[src/rtl/switch_allocator.sv]
// Switch allocator: per-output-port FREE/BUSY ownership with round-robin
// grant, stall teardown, and a round-robin arbiter for the shared
// register bank. Grants are combinational and ownership is registered.
module switch_allocator #(
    parameter int NUM_BUFFERS  = 4,
    parameter int NUM_OUTPORTS = 4,
    parameter int STALL_LIMIT  = 16,
    localparam int PORT_W = (NUM_OUTPORTS > 1) ? $clog2(NUM_OUTPORTS) : 1,
    localparam int BUF_W  = (NUM_BUFFERS > 1) ? $clog2(NUM_BUFFERS) : 1,
    localparam int CNT_W  = $clog2(STALL_LIMIT + 1)
) (
    input  logic                            CLK,
    input  logic                            nRST,
    input  logic [NUM_BUFFERS-1:0]          req_pipeline,
    input  logic [NUM_BUFFERS*PORT_W-1:0]   req_outport,
    input  logic [NUM_BUFFERS-1:0]          req_regbank,
    input  logic [NUM_BUFFERS-1:0]          pkt_done,
    input  logic [NUM_OUTPORTS-1:0]         outport_ready,
    output logic [NUM_BUFFERS-1:0]          pipeline_granted,
    output logic [NUM_BUFFERS-1:0]          pipeline_failed,
    output logic [NUM_BUFFERS-1:0]          reg_bank_granted,
    output logic [NUM_OUTPORTS-1:0]         outport_busy,
    output logic [NUM_OUTPORTS*BUF_W-1:0]   outport_owner
);

    typedef enum logic {FREE, BUSY} port_state_e;

    port_state_e      state_q [NUM_OUTPORTS];
    port_state_e      state_d [NUM_OUTPORTS];
    logic [BUF_W-1:0] owner_q [NUM_OUTPORTS];
    logic [BUF_W-1:0] owner_d [NUM_OUTPORTS];
    logic [BUF_W-1:0] rr_q    [NUM_OUTPORTS];
    logic [BUF_W-1:0] rr_d    [NUM_OUTPORTS];
    logic [CNT_W-1:0] cnt_q   [NUM_OUTPORTS];
    logic [CNT_W-1:0] cnt_d   [NUM_OUTPORTS];
    logic [BUF_W-1:0] rb_ptr_q, rb_ptr_d;

    logic [NUM_BUFFERS-1:0] owns_port;
    logic [NUM_BUFFERS-1:0] eligible;
    logic [NUM_BUFFERS-1:0] gnt_c, fail_c, rb_gnt_c;
    logic                   found, rb_found;
    logic [BUF_W-1:0]       win, rb_win;
    int                     idx, rb_idx;

    // Which buffers currently hold a port; they may not request another.
    always_comb begin
        // NOTE: every combinational output gets a default before any branch,
        // so no path leaves it unassigned and no latch is inferred.
        owns_port = '0;
        for (int p = 0; p < NUM_OUTPORTS; p++) begin
            if (state_q[p] == BUSY) owns_port[owner_q[p]] = 1'b1;
        end
    end

    // A register bank request masks the pipeline request on the same buffer.
    assign eligible = req_pipeline & ~req_regbank & ~owns_port;

    // Per-port FSM next state: round-robin grant, release, stall teardown.
    always_comb begin
        gnt_c  = '0;
        fail_c = '0;
        found  = 1'b0;
        win    = '0;
        idx    = 0;
        for (int p = 0; p < NUM_OUTPORTS; p++) begin
            state_d[p] = state_q[p];
            owner_d[p] = owner_q[p];
            rr_d[p]    = rr_q[p];
            cnt_d[p]   = cnt_q[p];
        end
        for (int p = 0; p < NUM_OUTPORTS; p++) begin
            if (state_q[p] == FREE) begin
                cnt_d[p] = '0;
                found    = 1'b0;
                win      = '0;
                if (outport_ready[p]) begin
                    for (int i = 0; i < NUM_BUFFERS; i++) begin
                        idx = int'(rr_q[p]) + i;
                        if (idx >= NUM_BUFFERS) idx = idx - NUM_BUFFERS;
                        if (!found && eligible[idx] &&
                            req_outport[idx*PORT_W +: PORT_W] == PORT_W'(p)) begin
                            found = 1'b1;
                            win   = BUF_W'(idx);
                        end
                    end
                    if (found) begin
                        gnt_c[win] = 1'b1;
                        state_d[p] = BUSY;
                        owner_d[p] = win;
                        rr_d[p]    = (win == BUF_W'(NUM_BUFFERS - 1)) ? '0 : win + BUF_W'(1);
                    end
                end
            end else begin
                if (pkt_done[owner_q[p]]) begin
                    // Packet completion wins over a simultaneous stall timeout.
                    state_d[p] = FREE;
                    owner_d[p] = '0;
                    cnt_d[p]   = '0;
                end else if (cnt_q[p] == CNT_W'(STALL_LIMIT)) begin
                    fail_c[owner_q[p]] = 1'b1;
                    state_d[p] = FREE;
                    owner_d[p] = '0;
                    cnt_d[p]   = '0;
                end else if (outport_ready[p]) begin
                    cnt_d[p] = '0;
                end else if (cnt_q[p] != CNT_W'(STALL_LIMIT)) begin
                    cnt_d[p] = cnt_q[p] + CNT_W'(1);
                end
            end
        end
    end

    // Shared register bank: one round-robin winner per cycle.
    always_comb begin
        rb_gnt_c = '0;
        rb_found = 1'b0;
        rb_win   = '0;
        rb_idx   = 0;
        rb_ptr_d = rb_ptr_q;
        for (int i = 0; i < NUM_BUFFERS; i++) begin
            rb_idx = int'(rb_ptr_q) + i;
            if (rb_idx >= NUM_BUFFERS) rb_idx = rb_idx - NUM_BUFFERS;
            if (!rb_found && req_regbank[rb_idx]) begin
                rb_found = 1'b1;
                rb_win   = BUF_W'(rb_idx);
            end
        end
        if (rb_found) begin
            rb_gnt_c[rb_win] = 1'b1;
            rb_ptr_d = (rb_win == BUF_W'(NUM_BUFFERS - 1)) ? '0 : rb_win + BUF_W'(1);
        end
    end

    // State registers for all port FSMs and both arbiter pointers.
    always_ff @(posedge CLK or negedge nRST) begin
        if (!nRST) begin
            // NOTE: every array entry is reset because owners and pointers
            // must be known immediately after reset; bulk data storage
            // would normally be left unreset.
            for (int p = 0; p < NUM_OUTPORTS; p++) begin
                state_q[p] <= FREE;
                owner_q[p] <= '0;
                rr_q[p]    <= '0;
                cnt_q[p]   <= '0;
            end
            rb_ptr_q <= '0;
        end else begin
            // NOTE: non-blocking assignments so every flop samples the
            // pre-edge values, independent of statement order.
            for (int p = 0; p < NUM_OUTPORTS; p++) begin
                state_q[p] <= state_d[p];
                owner_q[p] <= owner_d[p];
                rr_q[p]    <= rr_d[p];
                cnt_q[p]   <= cnt_d[p];
            end
            rb_ptr_q <= rb_ptr_d;
        end
    end

    // Pulses are combinational, so hold them low while reset is asserted.
    assign pipeline_granted = nRST ? gnt_c    : '0;
    assign pipeline_failed  = nRST ? fail_c   : '0;
    assign reg_bank_granted = nRST ? rb_gnt_c : '0;

    // Ownership view straight from the registered port state.
    always_comb begin
        outport_busy  = '0;
        outport_owner = '0;
        for (int p = 0; p < NUM_OUTPORTS; p++) begin
            outport_busy[p]                  = (state_q[p] == BUSY);
            outport_owner[p*BUF_W +: BUF_W]  = owner_q[p];
        end
    end

endmodule

[config.mk]
export PLATFORM = ihp-sg13g2
export DESIGN_NAME = switch_allocator
export DESIGN_NICKNAME = d
export VERILOG_FILES = /design/src/rtl/switch_allocator.sv
export SDC_FILE = /design/constraint.sdc
export NUM_CORES = 1
export LEC_CHECK = 0
export BUFFER_PORTS_ARGS = -buffer_cell sg13g2_buf_2
export CORE_ASPECT_RATIO = 0.9
export CORE_UTILIZATION = 50
export CTS_BUF_LIST = sg13g2_buf_4
export CTS_CLUSTER_SIZE = 4
export DETAILED_ROUTE_END_ITERATION = 10
export GPL_ROUTABILITY_DRIVEN = 0
export PLACE_DENSITY = 0.71
export SLEW_MARGIN = 15
export SYNTH_ARGS = -nofsm -noshare
export SYNTH_HDL_FRONTEND = slang
export SYNTH_SLANG_ARGS = --single-unit
[constraint.sdc]
create_clock -name CLK -period 2 [get_ports CLK]
set_input_delay 0.3 -clock CLK [delete_from_list [all_inputs] [get_ports CLK]]
set_output_delay 0.3 -clock CLK [all_outputs]
set_load 0.005 [all_outputs]
==> flow_metrics.tcl, run 1 <==
set metrics [dict create \
    areaGrowthSynthToFinish_pct 13.8 \
    core-area_um2 11800 \
    post_drt_wl_per_cell_um 24.2 \
    drc 0 \
    post-route-util_pct 58.3 \
    end_kind "primary output" \
    layout.cells.non_filler 532 \
    cp_cell_sequence "buf_1 -> nand3_1 -> and2_1 -> nand4_1 -> buf_2 -> buf_1 -> o21ai_1 -> o21ai_1 -> buf_2 -> nor2_2 -> a22oi_1 -> a21oi_1 -> buf_2" \
    min_path_type "in -> reg" \
    ys_warn_count 1 \
    first_global_vias 3236 \
    hpwl_um 9840 \
    syn_area_um2 6030 \
    finalWirelength_um 12900 \
    drv_fanout 0 \
    worstRegToRegCells 12 \
    clkTransAtPathRegs_ns 0.04 \
    startpoint_type "flip-flop" \
    drv_slew 0 \
    violations "negative setup slack" \
    worstSetupPathDepth 13 \
    crit_top_cell "buf_2" \
    firstDrtPassIters 5 \
    place_inst 477 \
    die_y_um 139 \
    layout_setup_ws_ns -0.0196 \
    fill_cells 700 \
    cts_buffer_depth 2 \
    vias 3353 \
    period_minus_slack_ns 2.02 \
    hold_viol_final 0 \
    whs_ns 0.236 \
    totalPowerFinal_mw 3.03 \
    io_buffers 49 \
    setup_tns_ns -0.0362 \
    h-tree-depth 3 \
    netlist_instances 427 \
    seq_power_share_pct 53.7 \
    dp_slack_ns 0.00186 \
    tapCellCount 0 \
    crit_buf_inv 5 \
    cts.hold.buffers_added 0 \
    yosysSeqAreaShare_pct 34.1 \
    power_frac_comb_pct 33.7 \
    root_buffer "buf_4" \
    crit_family "buffers and inverters" \
    n_antenna_cell 0 \
    yosysMostFrequentCell "nor2_1" \
    cts_inserted_buffers 9 \
    setup_viol 3 \
    status "complete, but fails checks" \
    antenna_found_initial 0 \
    slowest_delay_ns 0.23 \
    yosysTopAreaCellShare_pct 34.1 \
    ant_nets 0 \
    grt_remaining_overflow 0 \
    path_max_fanout 6 \
    max_freq_mhz 495 \
    cap_violations 0 \
    insertion_delay_ns 0.24 \
    crit_type "reg -> out" \
    fin_nets 554 \
    io_pins 50 \
    ys_types 34 \
    track_usage_pct 8.34 \
    synth_ff_type "dfrbpq_1" \
    switching_power_mw 0.905 \
    p_sw_share_pct 29.9 \
    vias_per_cell 6.30 \
    yosys-top-cells-area "dfrbpq_1, nor2_1, nand2b_1" \
    ff_latch_area_um2 2080 \
    syn_avg_cell_area_um2 14.1 \
    placed_cell_area_um2 6250 \
    grt_pass1_wl_um 20100 \
    internal-power_mw 2.13 \
    drtIter0Drc 283 \
    cts_tree "built" \
    skew_ns 0.0104 \
    rsz0062_at_grt "true" \
    synth_area_leader_cell "dfrbpq_1" \
    ir_worst_vdd_uv 5630 \
    worstPathRequired_ns 1.70 \
    fp.dieArea_um2 21000 \
    slowest_stage "dfrbpq_2" \
    tightestPinTransition_ns 0.232 \
    arrival_ns 1.72 \
    clockPowerShare_pct 12.6 \
    num_rows 27 \
    multi_input_area_um2 3490 \
    slew_headroom_pct 90.8 \
    yosys-top-cells-count "nor2_1, dfrbpq_1, nand2b_1, nand3_1, nor2b_1" \
    syn_nets 453 \
    post-route-period-util_pct 101 \
    final_area_um2 6860 \
    cts.sinks 42 \
    holdPathStages 2 \
    pwr_density_cell_nw_per_um2 442 \
    leakage_nw 329 \
    ys_seq_elements 42 \
    initial_core_util_pct 51.2 \
    grt_max_degree 9 \
    drive_above_1_share_pct 21.1 \
    die_w_um 151 \
]
## final cells by class
cell class                      count  area share (%)
Sequential cell                    42            30.3
Timing Repair Buffer              121            14.9
Clock buffer                        9            1.91
Inverter                           18            1.51
Multi-Input combinational cell    336            50.9
Clock inverter                      6           0.476
## final timing paths
| kind | start | endpoint | slack, ns |
|---|---|---|---|
| max in group asynchronous | nRST | cnt_q[5]$_DFF_PN0_ | 0.98 |
| max | outport_owner[5]$_DFFE_PN0P_ | pipeline_granted[2] | -0.02 |
| min | outport_ready[1] | cnt_q[10]$_DFF_PN0_ | 0.24 |
| min reg2reg | cnt_q[10]$_DFF_PN0_ | cnt_q[10]$_DFF_PN0_ | 0.35 |
| min in group asynchronous | nRST | rb_ptr_q[1]$_DFFE_PN0P_ | 0.48 |
| max reg2reg | outport_owner[5]$_DFFE_PN0P_ | outport_owner[3]$_DFFE_PN0P_ | 0.48 |
## flip-flops by register name, summed over array words and instances (netlist names)
register       flops
rr_q               8
outport_busy       4
outport_owner      8
cnt_q             20
rb_ptr_q           2
## cells by family (layout without fill, tap and decap cells)
logic type	count (synthesis)	in the layout	synth area share [%]
flip-flops	42	42	34.1
AO/OA/AOI/OAI	74	74	13.1
AND/OR/NAND/NOR	238	238	36.1
buffers and inverters	49	154	9.15
multiplexers	7	7	3.43
XOR/XNOR	17	17	4.10
## cells in the final DEF (no fill, tap or decap), drive strengths merged, types with 16 or more instances in the layout
cell type  instances
nor2              46
buf              130
a21oi             19
inv               24
nand2b            29
o21ai             19
nor2b             27
and2              20
a22oi             17
nor3              16
nand3             29
dfrbpq            42
nand2             22
## layer usage
metal	GRT usage, %	routed length, um	vias to the layer above
Metal5	0	3	-
Metal4	0.256	516	2
Metal3	13.3	5690	114
Metal2	20.4	6680	1512
Metal1	-	-	1725
## power groups by stage
stage	Combinational [mW]	Clock [mW]	Sequential, mW
6_report	1.02	0.382	1.63
5_1_grt	1.13	0.425	1.65
4_1_cts	0.979	0.391	1.62
3_5_place_dp	0.886	0	1.63
3_3_place_gp	0.872	0	1.62
2_1_floorplan	0.868	0	1.51
## repair_timing
item	4_1_cts	5_1_grt
setup buffers	32	11
pin swaps	16	14
setup endpoints to repair	5	8
gates resized for setup	21	19
cloned	0	0
Power figures use the tool's default switching activity.
==> inputs of run 2 (changes only) <==
- BUFFER_PORTS_ARGS: -buffer_cell sg13g2_buf_2 -> not set
- DONT_BUFFER_PORTS: not set -> 1
- PLACE_DENSITY: 0.71 -> 0.66
==> run 2 against run 1 <==
The run still ends with negative setup slack unresolved. Count of clock-buffer cells in the layout did not move. Non-clock buffer count fell by 59. Critical path depth fell by 2. Die area did not move. Fmax barely moved. First-iteration DRC count fell by 13%. Flip-flop and latch count did not move. Clock skew fell by 0.0037 ns. Total power fell by 2.9%. Largest cell class unchanged. Setup slack got worse by 0.00090 ns. Highest routed layer is now Metal4.
==> flow_metrics.tcl, run 2 (synthesized netlist as in run 1, its figures left out) <==
set metrics [dict create \
    regMostFlops "cnt_q" \
    seq_power_share_pct 55.8 \
    final_common_cell "buf_1" \
    cts_buffer_depth 2 \
    drv_fanout 0 \
    grt_remaining_overflow 0 \
    tightestPinTransition_ns 0.281 \
    antenna_found_initial 0 \
    grt_max_degree 47 \
    fin_nets 495 \
    slew_headroom_pct 88.8 \
    post_drt_wl_per_cell_um 27.2 \
    switching_power_mw 0.864 \
    crit_type "reg -> out" \
    core-area_um2 11800 \
    leakage_nw 353 \
    whs_ns 0.122 \
    drive_above_1_share_pct 12.3 \
    drc 0 \
    min_path_type "in -> reg" \
    power_frac_comb_pct 31.3 \
    track_usage_pct 8.13 \
    firstDrtPassIters 5 \
    route.metal3.wl_um 5480 \
    setup_tns_ns -0.0205 \
    final_area_um2 6380 \
    h-tree-depth 3 \
    cts_inserted_buffers 9 \
    ant_nets 0 \
    rsz0062_at_grt "true" \
    worstPathRequired_ns 1.70 \
    violations "negative setup slack" \
    io_pins 50 \
    root_buffer "buf_4" \
    path_max_fanout 8 \
    end_kind "primary output" \
    internal-power_mw 2.08 \
    p_sw_share_pct 29.3 \
    layout_setup_ws_ns -0.0205 \
    metal2_length_um 6890 \
    pwr_density_cell_nw_per_um2 461 \
    cap_violations 0 \
    multi_input_area_um2 3490 \
    skew_ns 0.00668 \
    num_rows 27 \
    areaGrowthSynthToFinish_pct 5.93 \
    ff_latch_area_um2 2080 \
    ir_worst_vdd_uv 5370 \
    status "complete, but fails checks" \
    fill_cells 718 \
    tapCellCount 0 \
    vias_per_cell 6.68 \
    grt_pass1_wl_um 19400 \
    cts.sinks 42 \
    first_global_vias 2930 \
    dp_slack_ns 0.0573 \
    drv_slew 0 \
    wl_metal4_um 490 \
    worstRegToRegCells 19 \
    drtIter0Drc 246 \
    n_antenna_cell 0 \
    hpwl_um 9570 \
    arrival_ns 1.72 \
    cts_tree "built" \
    insertion_delay_ns 0.23 \
    setup_viol 1 \
    initial_core_util_pct 51.2 \
    post-route-period-util_pct 101 \
    clkTransAtPathRegs_ns 0.05 \
    largest_reg_flops 20 \
    holdPathStages 1 \
    max_freq_mhz 495 \
    finalWirelength_um 12900 \
    placed_cell_area_um2 5740 \
    period_minus_slack_ns 2.02 \
    io_buffers 0 \
    die_w_um 151 \
    clockPowerShare_pct 12.9 \
    fp.dieArea_um2 21000 \
    hold_viol_final 0 \
    startpoint_type "flip-flop" \
    vias 3158 \
    die_y_um 139 \
    layout_common_cells "buf_1, nor2_1, dfrbpq_1" \
    totalPowerFinal_mw 2.95 \
]
-- run 2: changes by cell type in the layout (fill, tap and decap cells not counted), moves of 3 or more --
| cell | change |
|---|---|
| buf_2 | -54 |
| nor2b_2 | -3 |
| nor2b_1 | +3 |
| buf_8 | +4 |
| buf_1 | -7 |
-- run 2: cell type report --
class	instances	share of cell area [%]
multi-input combinational	336	54.7
sequential	42	32.5
timing repair buffer	62	8.58
clock buffer	9	2.05
inverter	18	1.56
clock inverter	6	0.512
-- run 2: final timing paths --
check	startpoint	endpoint	slack, ns
max in group asynchronous	nRST	cnt_q[12]$_DFF_PN0_	1.79
setup / recovery	outport_busy[3]$_DFF_PN0_	pipeline_granted[0]	-0.02
hold reg to reg	cnt_q[10]$_DFF_PN0_	cnt_q[10]$_DFF_PN0_	0.34
setup reg to reg	outport_owner[1]$_DFFE_PN0P_	rr_q[3]$_DFFE_PN0P_	0.02
min in group asynchronous	nRST	rr_q[1]$_DFFE_PN0P_	0.16
hold / removal	outport_ready[1]	cnt_q[10]$_DFF_PN0_	0.12
-- run 2: layer usage --
metal   global-route usage [%]  part of all wire (%)
Metal5                       0                     0
Metal2                    20.0                    54
Metal3                    13.1                    43
Metal4                  0.0854                   3.8
-- run 2: stage by stage --
| step | cells | utilization, % |
|---|---|---|
| 2_1_floorplan | 427 | - |
| 6_report | 473 | 54.3 |
| 4_1_cts | 459 | 52.3 |
| 3_5_place_dp | 419 | 48.8 |
| 5_1_grt | 473 | 54.3 |
| 3_3_place_gp | 419 | 48.8 |
-- run 2: repair_timing --
action | CTS | global route
resized for setup | 18 | 26
endpoints found under the setup margin | 4 | 7
pin swaps | 11 | 20
hold buffers | 0 | 0
setup buffers | 25 | 15
-- run 2: power groups by stage --
stage / Sequential (mW) / Combinational [mW] / Clock (mW)
after floorplan: 1.51 / 0.868 / 0
after global placement: 1.63 / 0.757 / 0
after detailed placement: 1.64 / 0.776 / 0
after CTS: 1.64 / 0.819 / 0.391
after global routing: 1.68 / 1.01 / 0.421
final: 1.64 / 0.922 / 0.381
-- run 2: worst max-delay path: stages, from the launching register on --
cell and delay (ns):
dfrbpq_2 0.24, nand3b_1 0.11, and3_2 0.13, buf_8 0.08
buf_8 0.07, a22oi_1 0.16, nor2_1 0.08, a22oi_1 0.15
buf_2 0.12, nand3_1 0.15, nand4_1 0.09, and2_1 0.10
==> inputs of run 3 (changes only) <==
- PLACE_DENSITY: 0.66 -> 0.73
- SKIP_CTS_REPAIR_TIMING: not set -> 1
==> run 3 against run 2 <==
The flow now finishes without violations. Fmax is 2.1% higher. Critical path depth did not move. Largest power group unchanged. Non-clock buffer count fell by 18. Sequential share of layout area grew 1.1 points. Core utilization fell by 1.7 points. Combinational power shrank 8.0%. Register-to-register slack better by 0.44 ns. Routed wire length fell by 4.4%. Clock skew decreased by 0.0010 ns. Hold slack worse by 0.00081 ns.
==> flow_metrics.tcl, run 3 (synthesized netlist as in run 1, its figures left out) <==
set metrics [dict create \
    antenna_found_initial 0 \
    skew_ns 0.00563 \
    drtIter0Drc 239 \
    tapCellCount 0 \
    vias 3101 \
    cts.sinks 42 \
    placed_cell_area_um2 5720 \
    first_global_vias 2897 \
    layout.cells.non_filler 455 \
    period_minus_slack_ns 1.98 \
    path_max_fanout 7 \
    grtUsagemetal4_pct 0.0427 \
    grtUsagemetal2_pct 18.7 \
    initial_core_util_pct 51.2 \
    setup_tns_ns 0 \
    die_w_um 151 \
    grt_max_degree 47 \
    max_freq_mhz 505 \
    die_y_um 139 \
    cts_buffer_depth 2 \
    hold_viol_final 0 \
    ant_nets 0 \
    grt_pass1_wl_um 18200 \
    insertion_delay_ns 0.23 \
    rsz0062_at_grt "true" \
    fin_nets 477 \
    r2r_start "outport_owner[7]$_DFFE_PN0P_" \
    holdPathStages 1 \
    finalWirelength_um 12300 \
    areaGrowthSynthToFinish_pct 2.65 \
    worstRegToRegCells 11 \
    vias_per_cell 6.82 \
    min_to "cnt_q[10]$_DFF_PN0_" \
    fp.dieArea_um2 21000 \
    cap_violations 0 \
    drv_slew 0 \
    clkTransAtPathRegs_ns 0.05 \
    place_inst 416 \
    grt-busiest-layer "Metal2" \
    setup_viol 0 \
    drv_fanout 0 \
    num_rows 27 \
    pwr_density_cell_nw_per_um2 466 \
    tightestPinTransition_ns 0.257 \
    post_drt_wl_per_cell_um 27.0 \
    arrival_ns 1.68 \
    drc 0 \
    core-area_um2 11800 \
    h-tree-depth 3 \
    regMostFlops "cnt_q" \
    post-route-period-util_pct 99.0 \
    hpwl_um 9280 \
    r2r_end "rr_q[5]$_DFFE_PN0P_" \
    cts_inserted_buffers 9 \
    crit_type "reg -> out" \
    worstPathRequired_ns 1.70 \
    largest_reg_flops 20 \
    r2r_setup_slack_ns 0.46 \
    final_common_cell "nor2_1" \
    cts_tree "built" \
    slew_headroom_pct 89.7 \
    hold_start "outport_ready[1]" \
    n_antenna_cell 0 \
    grt_util_metal3_pct 12.6 \
    io_buffers 0 \
    root_buffer "buf_4" \
    totalPowerFinal_mw 2.88 \
    layout_common_cells "nor2_1, buf_1, dfrbpq_1" \
    track_usage_pct 7.68 \
    leakage_nw 374 \
    grt_remaining_overflow 0 \
    io_pins 50 \
    ir_worst_vdd_uv 5890 \
    firstDrtPassIters 4 \
    drive_above_1_share_pct 12.3 \
    end_kind "primary output" \
    min_path_type "in -> reg" \
    status "completed" \
    startpoint_type "flip-flop" \
    final_area_um2 6190 \
    post-route-util_pct 52.6 \
]
[run 3: changes by cell type in the layout (fill, tap and decap cells not counted), sizes merged]
| cell | change |
|---|---|
| buf | -18 |
[run 3: critical path, cell delays in order (launching register included)]
cell and delay (ns):
dfrbpq_2 0.24, inv_1 0.07, a221oi_1 0.20, buf_2 0.17, buf_1 0.11, nand3_1 0.10, a21o_1 0.14, o21ai_1 0.04
buf_2 0.12, nor2_1 0.05, a22oi_1 0.12, a21oi_2 0.10
[run 3: through the flow]
step | hold WS [ns] | worst slack [ns]
3_5_place_dp | 0.326 | 0.0910
4_1_cts | 0.111 | -0.180
6_report | 0.121 | 0.0210
3_3_place_gp | 0.324 | 0.150
2_1_floorplan | 0.295 | 0.337
5_1_grt | 0.0884 | -0.0917
[run 3: routing by layer]
| metal | wire length (um) | vias up |
|---|---|---|
| Metal4 | 512 | 0 |
| Metal1 | - | 1568 |
| Metal5 | 0 | - |
| Metal3 | 5530 | 84 |
| Metal2 | 6260 | 1449 |
[run 3: how the worst max path moves through the flow]
stage,start,endpoint,slack (ns),cells past startpoint
final,outport_owner[7]$_DFFE_PN0P_,pipeline_granted[2],0.02,11
after global routing,outport_busy[0]$_DFF_PN0_,pipeline_granted[0],-0.09,10
after CTS,outport_owner[1]$_DFFE_PN0P_,pipeline_granted[1],-0.18,8
after detailed placement,outport_owner[1]$_DFFE_PN0P_,pipeline_granted[1],0.09,8
after global placement,outport_owner[4]$_DFFE_PN0P_,pipeline_granted[2],0.15,8
after floorplan,outport_owner[5]$_DFFE_PN0P_,pipeline_granted[0],0.34,10
[run 3: cell type report]
cell class                      instances  area [um^2]
Timing Repair Buffer                   44          350
Clock buffer                            9          131
Clock inverter                          6         32.7
Sequential cell                        42         2080
Multi-Input combinational cell        336         3490
Fill cell                             683         5570
Inverter                               18          102
[run 3: where the power goes]
group	total (mW)	internal [mW]	switching (mW)
logic	0.848	0.427	0.421
clock network	0.380	0.174	0.205
registers	1.65	1.43	0.221
total	2.88	2.03	0.847
